### config.mk
export PLATFORM = ihp-sg13g2
export DESIGN_NAME = mskaes_rcon_seq
export DESIGN_NICKNAME = d
export VERILOG_FILES = /design/src/rtl/mskaes_rcon_seq.sv
export SDC_FILE = /design/constraint.sdc
export NUM_CORES = 1
export LEC_CHECK = 0
export BUFFER_PORTS_ARGS = -buffer_cell sg13g2_buf_4
export CORE_ASPECT_RATIO = 0.9
export CORE_UTILIZATION = 35
export DETAILED_ROUTE_END_ITERATION = 12
export GPL_ROUTABILITY_DRIVEN = 0
export PLACE_DENSITY = 0.56
export SLEW_MARGIN = 40
export SYNTH_ARGS = -nofsm -noshare
export SYNTH_HDL_FRONTEND = slang
export SYNTH_SLANG_ARGS = --single-unit
### constraint.sdc
create_clock -name clk -period 2.05 [get_ports clk]
set_input_delay 0.1025 -clock clk [delete_from_list [all_inputs] [get_ports clk]]
set_output_delay 0.1025 -clock clk [all_outputs]
set_load 0.05 [all_outputs]
### src/rtl/mskaes_rcon_seq.sv
// Masked AES round-constant sequencer: AES-128/192/256, forward/backward stepping, d-share output.
// Optional macro MSKAES_RCON_SEQ_RANDOM_SHARE_EN adds input rnd for randomised output sharing.
module mskaes_rcon_seq #(
    parameter int unsigned d = 2
) (
    input  logic             clk,
    input  logic             rst,
    input  logic             start,
    input  logic [1:0]       key_size,
    input  logic             dir,
    input  logic             update,
    input  logic             mask_rcon,
`ifdef MSKAES_RCON_SEQ_RANDOM_SHARE_EN
    input  logic [8*(d-1)-1:0] rnd,
`endif
    output logic [8*d-1:0]   sh_rcon,
    output logic [3:0]       rcon_idx,
    output logic             last,
    output logic             overrun
);

    typedef enum logic [1:0] {
        KS_128 = 2'd0,
        KS_192 = 2'd1,
        KS_256 = 2'd2,
        KS_RSV = 2'd3
    } ks_e;

    logic [7:0] rcon_q, rcon_d;
    logic [3:0] idx_q, idx_d;
    ks_e        ks_q, ks_d;
    logic       dir_q, dir_d;
    logic       overrun_q, overrun_d;

    logic [3:0] last_idx;
    logic [7:0] rcon_fwd, rcon_bwd, rcon_init;
    logic [7:0] out_val;

    always_ff @(posedge clk) begin
        if (rst) begin
            rcon_q    <= 8'h01;
            idx_q     <= '0;
            ks_q      <= KS_128;
            dir_q     <= 1'b0;
            overrun_q <= 1'b0;
        end else begin
            rcon_q    <= rcon_d;
            idx_q     <= idx_d;
            ks_q      <= ks_d;
            dir_q     <= dir_d;
            overrun_q <= overrun_d;
        end
    end

    always_comb begin
        case (ks_q)
            KS_192:  last_idx = 4'd7;
            KS_256:  last_idx = 4'd6;
            default: last_idx = 4'd9;
        endcase
    end

    assign last = (idx_q == last_idx);

    // xtime and its inverse over GF(2^8) with the AES polynomial
    assign rcon_fwd = rcon_q[7] ? ((rcon_q << 1) ^ 8'h1B) : (rcon_q << 1);
    assign rcon_bwd = rcon_q[0] ? (((rcon_q ^ 8'h1B) >> 1) | 8'h80) : (rcon_q >> 1);

    always_comb begin
        rcon_init = 8'h01;
        if (dir) begin
            case (key_size)
                KS_192:  rcon_init = 8'h80;
                KS_256:  rcon_init = 8'h40;
                default: rcon_init = 8'h36;
            endcase
        end
    end

    always_comb begin
        rcon_d    = rcon_q;
        idx_d     = idx_q;
        ks_d      = ks_q;
        dir_d     = dir_q;
        overrun_d = overrun_q;
        if (start) begin
            ks_d      = (key_size == KS_RSV) ? KS_128 : ks_e'(key_size);
            dir_d     = dir;
            idx_d     = '0;
            overrun_d = 1'b0;
            rcon_d    = rcon_init;
        end else if (update) begin
            if (last) begin
                overrun_d = 1'b1;
            end else begin
                idx_d  = idx_q + 4'd1;
                rcon_d = dir_q ? rcon_bwd : rcon_fwd;
            end
        end
    end

    assign out_val  = rcon_q & {8{mask_rcon}};
    assign rcon_idx = idx_q;
    assign overrun  = overrun_q;

    always_comb begin
        sh_rcon = '0;
        for (int unsigned i = 0; i < 8; i++) begin
`ifdef MSKAES_RCON_SEQ_RANDOM_SHARE_EN
            // Mask gate zeroes every share, so rnd never leaks onto the bus while gated
            if (mask_rcon) begin
                sh_rcon[d*i] = out_val[i] ^ (^rnd[(d-1)*i +: (d-1)]);
                for (int unsigned j = 1; j < d; j++) begin
                    sh_rcon[d*i+j] = rnd[(d-1)*i + j - 1];
                end
            end
`else
            sh_rcon[d*i] = out_val[i];
`endif
        end
    end

endmodule

==> reports/results.txt, run 1 <==
Nets: 193
# H-tree levels: 2
initial antenna violation count: 0
Setup WS post-layout: 0.8029 ns
Worst-Skew Late Latency: 0.19 ns
final period utilization: 60.84%
Ports: 30
Mapped Cells: 145
Final ANT Viol Nets: 0
CTS tree: done
core area: 5389 µm²
max_slew headroom: 88.64%
Hold Buf Count CTS: 0
first-pass GRT wire length: 6084 µm
Ant. Diodes: 0
Metal4 Routed Length: 26 µm
Die Wd: 114.8 µm
Worst Clk Skew: 0.002260 ns
Pre-antenna DRT Iters: 4
Fin. Hold Viols: 0
vias per cell: 5.399
worst vdd rail ir drop: 3.863 mV
Post-Place Setup Slack: 0.8082 ns
pin count of the biggest net entering global routing: 9
Leakage Power: 193.1 nW
vias in the first global route: 1,047
hpwl dp: 2867 µm
Slew Limit Fails: 0
cts repair resizes: 0
overflow left after global routing: 0
DRC: 0
sequential fraction of the synthesis area: 39.10%
Fmax: 801.8 MHz
root buf cell: buf_4
routed length on Metal3: 1772 µm
Tmin final: 1.247 ns
Bufs on Longest Clock Path: 2
Post-Syn Area: 2005 µm²
Slew @ Worst Pin: 0.2849 ns
Tot GR Track Use: 4.563%
Die ar.: 12,260 µm²
1st-iter DRT viols: 64
CP Class: flip-flop to flip-flop
RSZ-0062 raised after global routing: no
Crit. End Element: flip-flop
clock slew at reported path FFs: 0.04 ns
Cell Rows: 18
Chip Height: 106.8 µm
total CTS buffers: 5
Avg WL per Cell: 19.69 µm
post-CTS setup repair buffer count: 0
Seq cells post-synth: 16
max-fanout violation count: 0
Port Buffers: 21
outcome: completed
crit start category: flip-flop
final wirelength: 3604 µm
clk sink count: 16
Final setup viols: 0
P per Cell Area: 291.5 nW/µm²
starting density of the core: 37.21%
Worst Path Max Fanout: 8
TAP cells: 0
Layout area overhead: 21.99%
total of max-cap violations: 0
layout cell share with drive strength beyond 1: 16.39%
syn avg cell area: 13.83 µm²
worst path required time: 2.12 ns
Metal2 WL: 1806 µm
number of warnings issued by yosys: 1
final setup TNS: 0 ns
WP data arrival: 1.32 ns
worst min-delay path class: input port to flip-flop
post-synth cell types: 30
vias post-DR: 988
==> cells in the mapped netlist (all sizes together) <==
cell type / instances / area, µm²
or4: 1 / 14.52
nor2: 10 / 76.20
dfrbpq: 16 / 783.8
o21ai: 13 / 117.9
tiehi: 1 / 7.258
nor3: 4 / 43.55
xor2: 2 / 29.03
nand2b: 3 / 27.22
or3: 3 / 38.10
buf: 14 / 125.2
and2: 9 / 81.65
nand2: 15 / 108.9
xnor2: 5 / 72.58
tielo: 1 / 7.258
a22oi: 2 / 21.70
nor2b: 8 / 72.58
mux2: 3 / 54.43
inv: 8 / 45.36
a221oi: 4 / 58.06
or2: 4 / 38.10
and3: 2 / 25.40
nor4: 1 / 10.89
nand3: 1 / 9.072
a21oi: 15 / 136.1
==> path summary, 6_finish.rpt <==
kind | to | cells after the start | slack [ns] | from
worst max register to register | rcon_q[7] | 5 | 0.80 | rcon_idx[3]
worst max-delay path | rcon_q[7] | 5 | 0.80 | rcon_idx[3]
worst min register to register | overrun | 2 | 0.30 | overrun
worst min-delay path | dir_q | 2 | 0.07 | rst
==> area by class of cell <==
type,count,area [µm²]
clock buffers,5,72.58
fillers,343,2943
inverters,8,45.36
multi-input cells,105,1036
flip-flops and latches,16,783.8
tie cells,24,174.2
repair buffers,25,333.9
==> placed cells by master (no fill, tap or decap) <==
| master | synthesis | final |
|---|---|---|
| a221oi_1 | 4 | 4 |
| nand2b_1 | 3 | 3 |
| nor2_2 | 1 | 1 |
| a22oi_1 | 2 | 2 |
| a21oi_1 | 15 | 15 |
| nor2_1 | 9 | 9 |
| buf_1 | 12 | 4 |
| dfrbpq_1 | 16 | 16 |
| tielo | 1 | 8 |
| inv_1 | 7 | 7 |
| nor2b_1 | 8 | 8 |
| mux2_1 | 3 | 3 |
| or3_1 | 3 | 3 |
| tiehi | 1 | 16 |
| or2_2 | 1 | 1 |
| xnor2_1 | 5 | 5 |
| and2_1 | 9 | 9 |
| or2_1 | 3 | 3 |
| nor3_1 | 3 | 3 |
| and3_1 | 2 | 2 |
| nor4_1 | 1 | 1 |
| inv_2 | 1 | 1 |
| xor2_1 | 2 | 2 |
| o21ai_1 | 13 | 13 |
| nor3_2 | 1 | 1 |
| nand2_1 | 15 | 15 |
| nand3_1 | 1 | 1 |
| buf_4 | 1 | 26 |
| or4_1 | 1 | 1 |
==> worst max-delay path: stages (launching register included) <==
cell      delay (ns)
dfrbpq_1        0.25
nor2b_1         0.14
a22oi_1         0.13
o21ai_1         0.21
or2_1           0.21
mux2_1          0.19
==> metal layers <==
| metal | up-vias | share of wire, % | track usage [%] |
|---|---|---|---|
| Metal1 | 544 | - | - |
| Metal2 | 439 | 50 | 10.43 |
| Metal3 | 5 | 49 | 8.071 |
| Metal4 | 0 | 0.72 | 0 |
| Metal5 | - | 0 | 0 |
==> power breakdown <==
part,internal (mW),total (mW),switching (mW)
combinational,0.0386,0.103,0.0641
clock,0.0892,0.162,0.0724
sequential,0.437,0.448,0.0111
total,0.565,0.713,0.148
==> cell families (layout without fill, tap and decap cells) <==
kind of cell,Yosys count,in the layout,share of synthesized area [%]
other,2,24,0.7240
muxes,3,3,2.715
xor gates and xnor gates,7,7,5.068
buffers and inverters,22,38,8.507
AOI/OAI and AO/OA,34,34,16.65
DFF,16,16,39.10
and+or+nand+nor,61,61,27.24
==> sequential cells by signal, summed over array words and instances (netlist names) <==
signal,count
dir_q,1
rcon_idx,4
overrun,1
rcon_q,8
ks_q,2
==> metrics by stage <==
| stage | power, mW | util (%) | hold slack (ns) | instances | area [µm²] |
|---|---|---|---|---|---|
| floorplan | 0.5299 | - | 0.2163 | 167 | 2165 |
| global placement | 0.5552 | 44.04 | 0.2683 | 178 | 2373 |
| detailed placement | 0.5547 | 44.04 | 0.2701 | 178 | 2373 |
| CTS | 0.7191 | 45.39 | 0.06875 | 183 | 2446 |
| global route | 0.7478 | 45.39 | 0.06420 | 183 | 2446 |
| finish | 0.7129 | 45.39 | 0.07277 | 183 | 2446 |
Power figures use the tool's default switching activity.
==> run 2: changes to the inputs <==
PLACE_DENSITY = 0.58   (was 0.56)
clock period = 1.1 ns   (was 2.05 ns; I/O delays follow)
==> run 2 against run 1 <==
Effect of this change: fmax rose by 17%; worst hold slack lost 0.046 ns; count of clock-buffer cells in the layout rose by 3; wire length grew 10%; final cell count rose by 10%.
==> reports/results.txt, run 2 (same netlist as run 1, synthesis figures left out) <==
vias post-DR: 1,039 (+5.2%)
Placement Cell Area: 2462 µm² (+3.7%)
clk sink count: 16 (unchanged)
Pre-antenna DRT Iters: 4 (unchanged)
worst vdd rail ir drop: 4.602 mV (+19%)
final core occ: 49.16% (+3.8 points)
Leakage Power: 180.0 nW (-6.8%)
overflow left after global routing: 0 (unchanged)
worst path required time: 1.17 ns (-0.95 ns)
layout cell share with drive strength beyond 1: 23.27% (+6.9 points)
sequential power share: 60.7% (-2.2 points)
first-pass GRT wire length: 6415 µm (+5.4%)
Worst Clk Skew: 0.003048 ns (+0.0007881 ns)
Crit path max-delay family: simple AND/OR/NAND/NOR gates
power share of the clock group: 24.6% (+1.9 points)
clock slew at reported path FFs: 0.04 ns (about the same)
Fmax: 935.3 MHz (+17%)
leading cell type in the layout, fill and taps excluded: buf_4
Final setup viols: 0 (unchanged)
Die Wd: 114.8 µm (unchanged)
CP Class: flip-flop to flip-flop
Tmin final: 1.069 ns (-0.1780 ns)
DRC: 0 (unchanged)
Avg WL per Cell: 19.66 µm (-0.16%)
TAP cells: 0 (unchanged)
Layout area overhead: 32.13%
max_slew headroom: 93.16% (+4.5 points)
Cell Rows: 18 (unchanged)
Buf+Inv Stages, Crit Path: 0 (unchanged)
1st-iter DRT viols: 112 (+75%)
WP data arrival: 1.14 ns (-0.18 ns)
Chip Height: 106.8 µm (unchanged)
Total Power: 1.378 mW (+93%)
vias in the first global route: 1,062 (+1.4%)
RSZ-0062 raised after global routing: yes
total internal power: 1.092 mW (+93%)
Final ANT Viol Nets: 0 (unchanged)
max-fanout violation count: 0 (unchanged)
Worst-Skew Late Latency: 0.19 ns (about the same)
root buf cell: buf_4
CTS tree: done
# H-tree levels: 2 (unchanged)
final period utilization: 97.20% (+36 points)
Worst Path Max Fanout: 7 (-1)
Die ar.: 12,260 µm² (unchanged)
Post-Place Setup Slack: -0.02835 ns (-0.8365 ns)
Setup WS post-layout: 0.03082 ns (-0.7720 ns)
initial antenna violation count: 0 (unchanged)
Nets: 209 (+8.3%)
starting density of the core: 37.21% (unchanged)
hpwl dp: 3123 µm (+8.9%)
Top reg by flops: rcon_q
Port Buffers: 21 (unchanged)
total of max-cap violations: 0 (unchanged)
Ports: 30 (unchanged)
combinational share of power: 14.7% (+0.3 points)
worst min-delay path class: input port to flip-flop
CP max stage cell: dfrbpq_2
vias per cell: 5.144 (-4.7%)
Ant. Diodes: 0 (unchanged)
crit start category: flip-flop
pin count of the biggest net entering global routing: 9 (unchanged)
Fin. Hold Viols: 0 (unchanged)
Net Switching: 0.2859 mW (+94%)
total CTS buffers: 5 (unchanged)
Tot GR Track Use: 4.873% (+0.31 points)
Design Area, Final: 2649 µm² (+8.3%)
core area: 5389 µm² (unchanged)
Bufs on Longest Clock Path: 2 (unchanged)
max reg flops: 8 (unchanged)
P per Cell Area: 520.1 nW/µm² (+78%)
outcome: completed
Slew Limit Fails: 0 (unchanged)
Max stage delay on crit path: 0.23 ns (-0.02 ns)
CP cell instances: and3_1 -> a22oi_1 -> nor3_2 -> or2_2 -> mux2_1
most frequent cells in the layout: buf_4, buf_1, tiehi
final setup TNS: 0 ns (unchanged)
Slew @ Worst Pin: 0.1716 ns (-0.1134 ns)
final wirelength: 3972 µm (+10%)
Crit. End Element: flip-flop
Switching Share: 20.75% (+0.044 points)
==> run 2: power groups by stage <==
stage / logic (mW) / registers (mW) / clock network (mW)
after global routing: 0.223 / 0.840 / 0.385
after global placement: 0.195 / 0.844 / 0
after CTS: 0.199 / 0.837 / 0.350
final: 0.203 / 0.837 / 0.339
after detailed placement: 0.197 / 0.845 / 0
after floorplan: 0.153 / 0.838 / 0
==> run 2: path summary, 6_finish.rpt <==
| kind | from | to | slack (ns) | depth (start not counted) |
|---|---|---|---|---|
| worst max-delay path | rcon_idx[3] | rcon_q[7] | 0.03 | 5 |
| worst min-delay path | rst | dir_q | 0.03 | 2 |
| worst max register to register | rcon_idx[3] | rcon_q[7] | 0.03 | 5 |
| worst min register to register | overrun | overrun | 0.30 | 2 |
==> run 2: timing repair <==
item                       CTS  global route
setup endpoints to repair    6            10
pin swaps                    2            13
hold buffers                 0             0
resized for setup            3             9
setup buffers                1             5
gates cloned                 0             0
==> run 2: stage by stage <==
| step | hold WS [ns] | std cells |
|---|---|---|
| global placement | 0.2171 | 189 |
| detailed placement | 0.2211 | 189 |
| CTS | 0.02319 | 198 |
| global route | 0.01728 | 202 |
| finish | 0.02722 | 202 |
| floorplan | 0.1688 | 167 |
==> run 2: area by class of cell <==
type                            instances  area, µm²
Fill cell                             345       2740
Multi-Input combinational cell        105       1078
Sequential cell                        16      792.9
Timing Repair Buffer                   41      464.5
Tie cell                               24      174.2
Clock buffer                            8      94.35
Inverter                                8      45.36
==> run 2: layer usage <==
| layer | global-route usage [%] | wire length (µm) | up-vias |
|---|---|---|---|
| Metal3 | 7.920 | 1800 | 8 |
| Metal4 | 0 | 21 | 0 |
| Metal5 | 0 | 0 | - |
| Metal2 | 12.06 | 2150 | 449 |
| Metal1 | - | - | 582 |
==> run 3: changes to the inputs <==
CORE_UTILIZATION = 30   (was 35)
PLACE_DENSITY = 0.51   (was 0.58)
==> run 3 against run 2 <==
Effect of this change: clock skew decreased by 0.00081 ns; sequential cell count unchanged; die area grew 11%.
==> reports/results.txt, run 3 (same netlist as run 1, synthesis figures left out) <==
final setup TNS: 0 ns (unchanged)
Cell Rows: 20 (+2)
TAP cells: 0 (unchanged)
Slew Limit Fails: 0 (unchanged)
post-CTS setup repair buffer count: 0 (-1)
overflow left after global routing: 0 (unchanged)
Ports: 30 (unchanged)
Tmin final: 1.042 ns (-0.02728 ns)
Top reg by flops: rcon_q
vias per cell: 5.070 (-1.4%)
sequential power share: 60.8% (about the same)
pin count of the biggest net entering global routing: 9 (unchanged)
RSZ-0062 raised after global routing: yes
total of max-cap violations: 0 (unchanged)
first-pass GRT wire length: 6724 µm (+4.8%)
Fmax: 959.8 MHz (+2.6%)
clk sink count: 16 (unchanged)
CP cell instances: nor2b_1 -> a22oi_1 -> o21ai_1 -> or2_2 -> mux2_1
max_slew headroom: 92.19% (-0.97 points)
Metal4 Routed Length: 65 µm (+210%)
placed cell count: 192 (+1.6%)
outcome: completed
# H-tree levels: 2 (unchanged)
Net Switching: 0.2878 mW (+0.64%)
root buf cell: buf_4
max-fanout violation count: 0 (unchanged)
final wirelength: 3899 µm (-1.8%)
Hold Buf Count CTS: 0 (unchanged)
Nets: 206 (-1.4%)
Worst-Skew Late Latency: 0.18 ns (about the same)
Max stage delay on crit path: 0.21 ns (-0.02 ns)
Ant. Diodes: 0 (unchanged)
max reg flops: 8 (unchanged)
Chip Height: 112.6 µm (+5.4%)
Tot GR Track Use: 4.405% (-0.47 points)
starting density of the core: 31.04% (-6.2 points)
CP Class: flip-flop to flip-flop
Layout Cells excl Fill: 199 (-1.5%)
clock slew at reported path FFs: 0.04 ns (about the same)
1st-iter DRT viols: 28 (-75%)
combinational share of power: 14.6% (about the same)
hpwl dp: 3205 µm (+2.6%)
worst min-delay path class: input port to flip-flop
vias in the first global route: 1,104 (+4.0%)
worst vdd rail ir drop: 5.050 mV (+9.7%)
Final setup viols: 0 (unchanged)
Port Buffers: 21 (unchanged)
WP data arrival: 1.11 ns (-0.03 ns)
Switching Share: 20.87% (+0.12 points)
Pre-antenna DRT Iters: 4 (unchanged)
CTS tree: done
P per Cell Area: 529.1 nW/µm² (+1.7%)
worst path required time: 1.17 ns (about the same)
Leakage Power: 245.8 nW (+37%)
Layout area overhead: 29.95%
total CTS buffers: 5 (unchanged)
Die ar.: 13,640 µm² (+11%)
leading cell type in the layout, fill and taps excluded: buf_4
Die Wd: 121.2 µm (+5.6%)
DRC: 0 (unchanged)
initial antenna violation count: 0 (unchanged)
Bufs on Longest Clock Path: 2 (unchanged)
core area: 6459 µm² (+20%)
Slew @ Worst Pin: 0.1959 ns (+0.02434 ns)
Avg WL per Cell: 19.59 µm (-0.36%)
total internal power: 1.091 mW (about the same)
layout cell share with drive strength beyond 1: 22.11% (-1.2 points)
Fin. Hold Viols: 0 (unchanged)
power share of the clock group: 24.7% (about the same)
Worst Path Max Fanout: 7 (unchanged)
Final ANT Viol Nets: 0 (unchanged)
vias post-DR: 1,009 (-2.9%)
Crit. End Element: flip-flop
most frequent cells in the layout: buf_4, buf_1, tiehi
routed length on Metal3: 1654 µm (-8.1%)
final period utilization: 94.72% (-2.5 points)
Worst Clk Skew: 0.002239 ns (-0.0008096 ns)
crit start category: flip-flop
CP max stage cell: dfrbpq_2
Metal2 WL: 2179 µm (+1.3%)
## run 3: changes by cell type in the layout (fill, tap and decap cells not counted)
cell,change
buf_8,-1
nor2b_2,-2
buf_4,+1
buf_1,-3
nor2b_1,+2
a21oi_2,-1
a21oi_1,+1
## run 3: area by class of cell
type / instances / area [µm²]
tie cells: 24 / 174.2
fillers: 452 / 3854
inverters: 8 / 45.36
repair buffers: 38 / 433.6
clock buffers: 8 / 94.35
multi-input cells: 105 / 1065
flip-flops and latches: 16 / 792.9
## run 3: layer usage
layer | track usage [%] | share of wire (%) | up-vias
Metal5 | 0 | 0 | -
Metal1 | - | - | 576
Metal2 | 10.99 | 56 | 427
Metal3 | 7.058 | 42 | 6
Metal4 | 0 | 1.7 | 0
## run 3: final timing paths
path,start,slack [ns],depth (start not counted),to
worst max-delay path,ks_q[0],0.06,5,rcon_q[6]
worst min-delay path,rst,0.02,2,rcon_q[5]
worst max register to register,ks_q[0],0.06,5,rcon_q[6]
worst min register to register,overrun,0.30,2,overrun
## run 3: what timing repair did
item | CTS | global route
pin swaps | 0 | 5
setup endpoints to repair | 1 | 11
resized for setup | 1 | 9
## run 3: metrics by stage
stage               utilization [%]  worst slack [ns]  hold WS, ns  total power, mW  area [µm²]
global route                  40.34          -0.04068      0.01941            1.443        2605
global placement              38.46           0.05052       0.2150            1.043        2484
detailed placement            38.46           0.01736       0.2162            1.045        2484
finish                        40.34           0.05810      0.02489            1.379        2605
CTS                           39.97          0.006726      0.02060            1.390        2582
floorplan                         -          -0.04356       0.1688           0.9908        2181
## run 3: worst max-delay path, delay by kind of cell (launching register included)
family             cells  cell delay, ns
AOI/OAI and AO/OA      2            0.25
DFF                    1            0.21
muxes                  1            0.18
and+or+nand+nor        2            0.30
## run 3: power by group through the flow
stage / Sequential (mW) / Clock (mW) / Combinational (mW)
3_3_place_gp: 0.845 / 0 / 0.197
6_report: 0.838 / 0.340 / 0.201
2_1_floorplan: 0.838 / 0 / 0.153
4_1_cts: 0.837 / 0.352 / 0.201
3_5_place_dp: 0.846 / 0 / 0.200
5_1_grt: 0.841 / 0.378 / 0.224
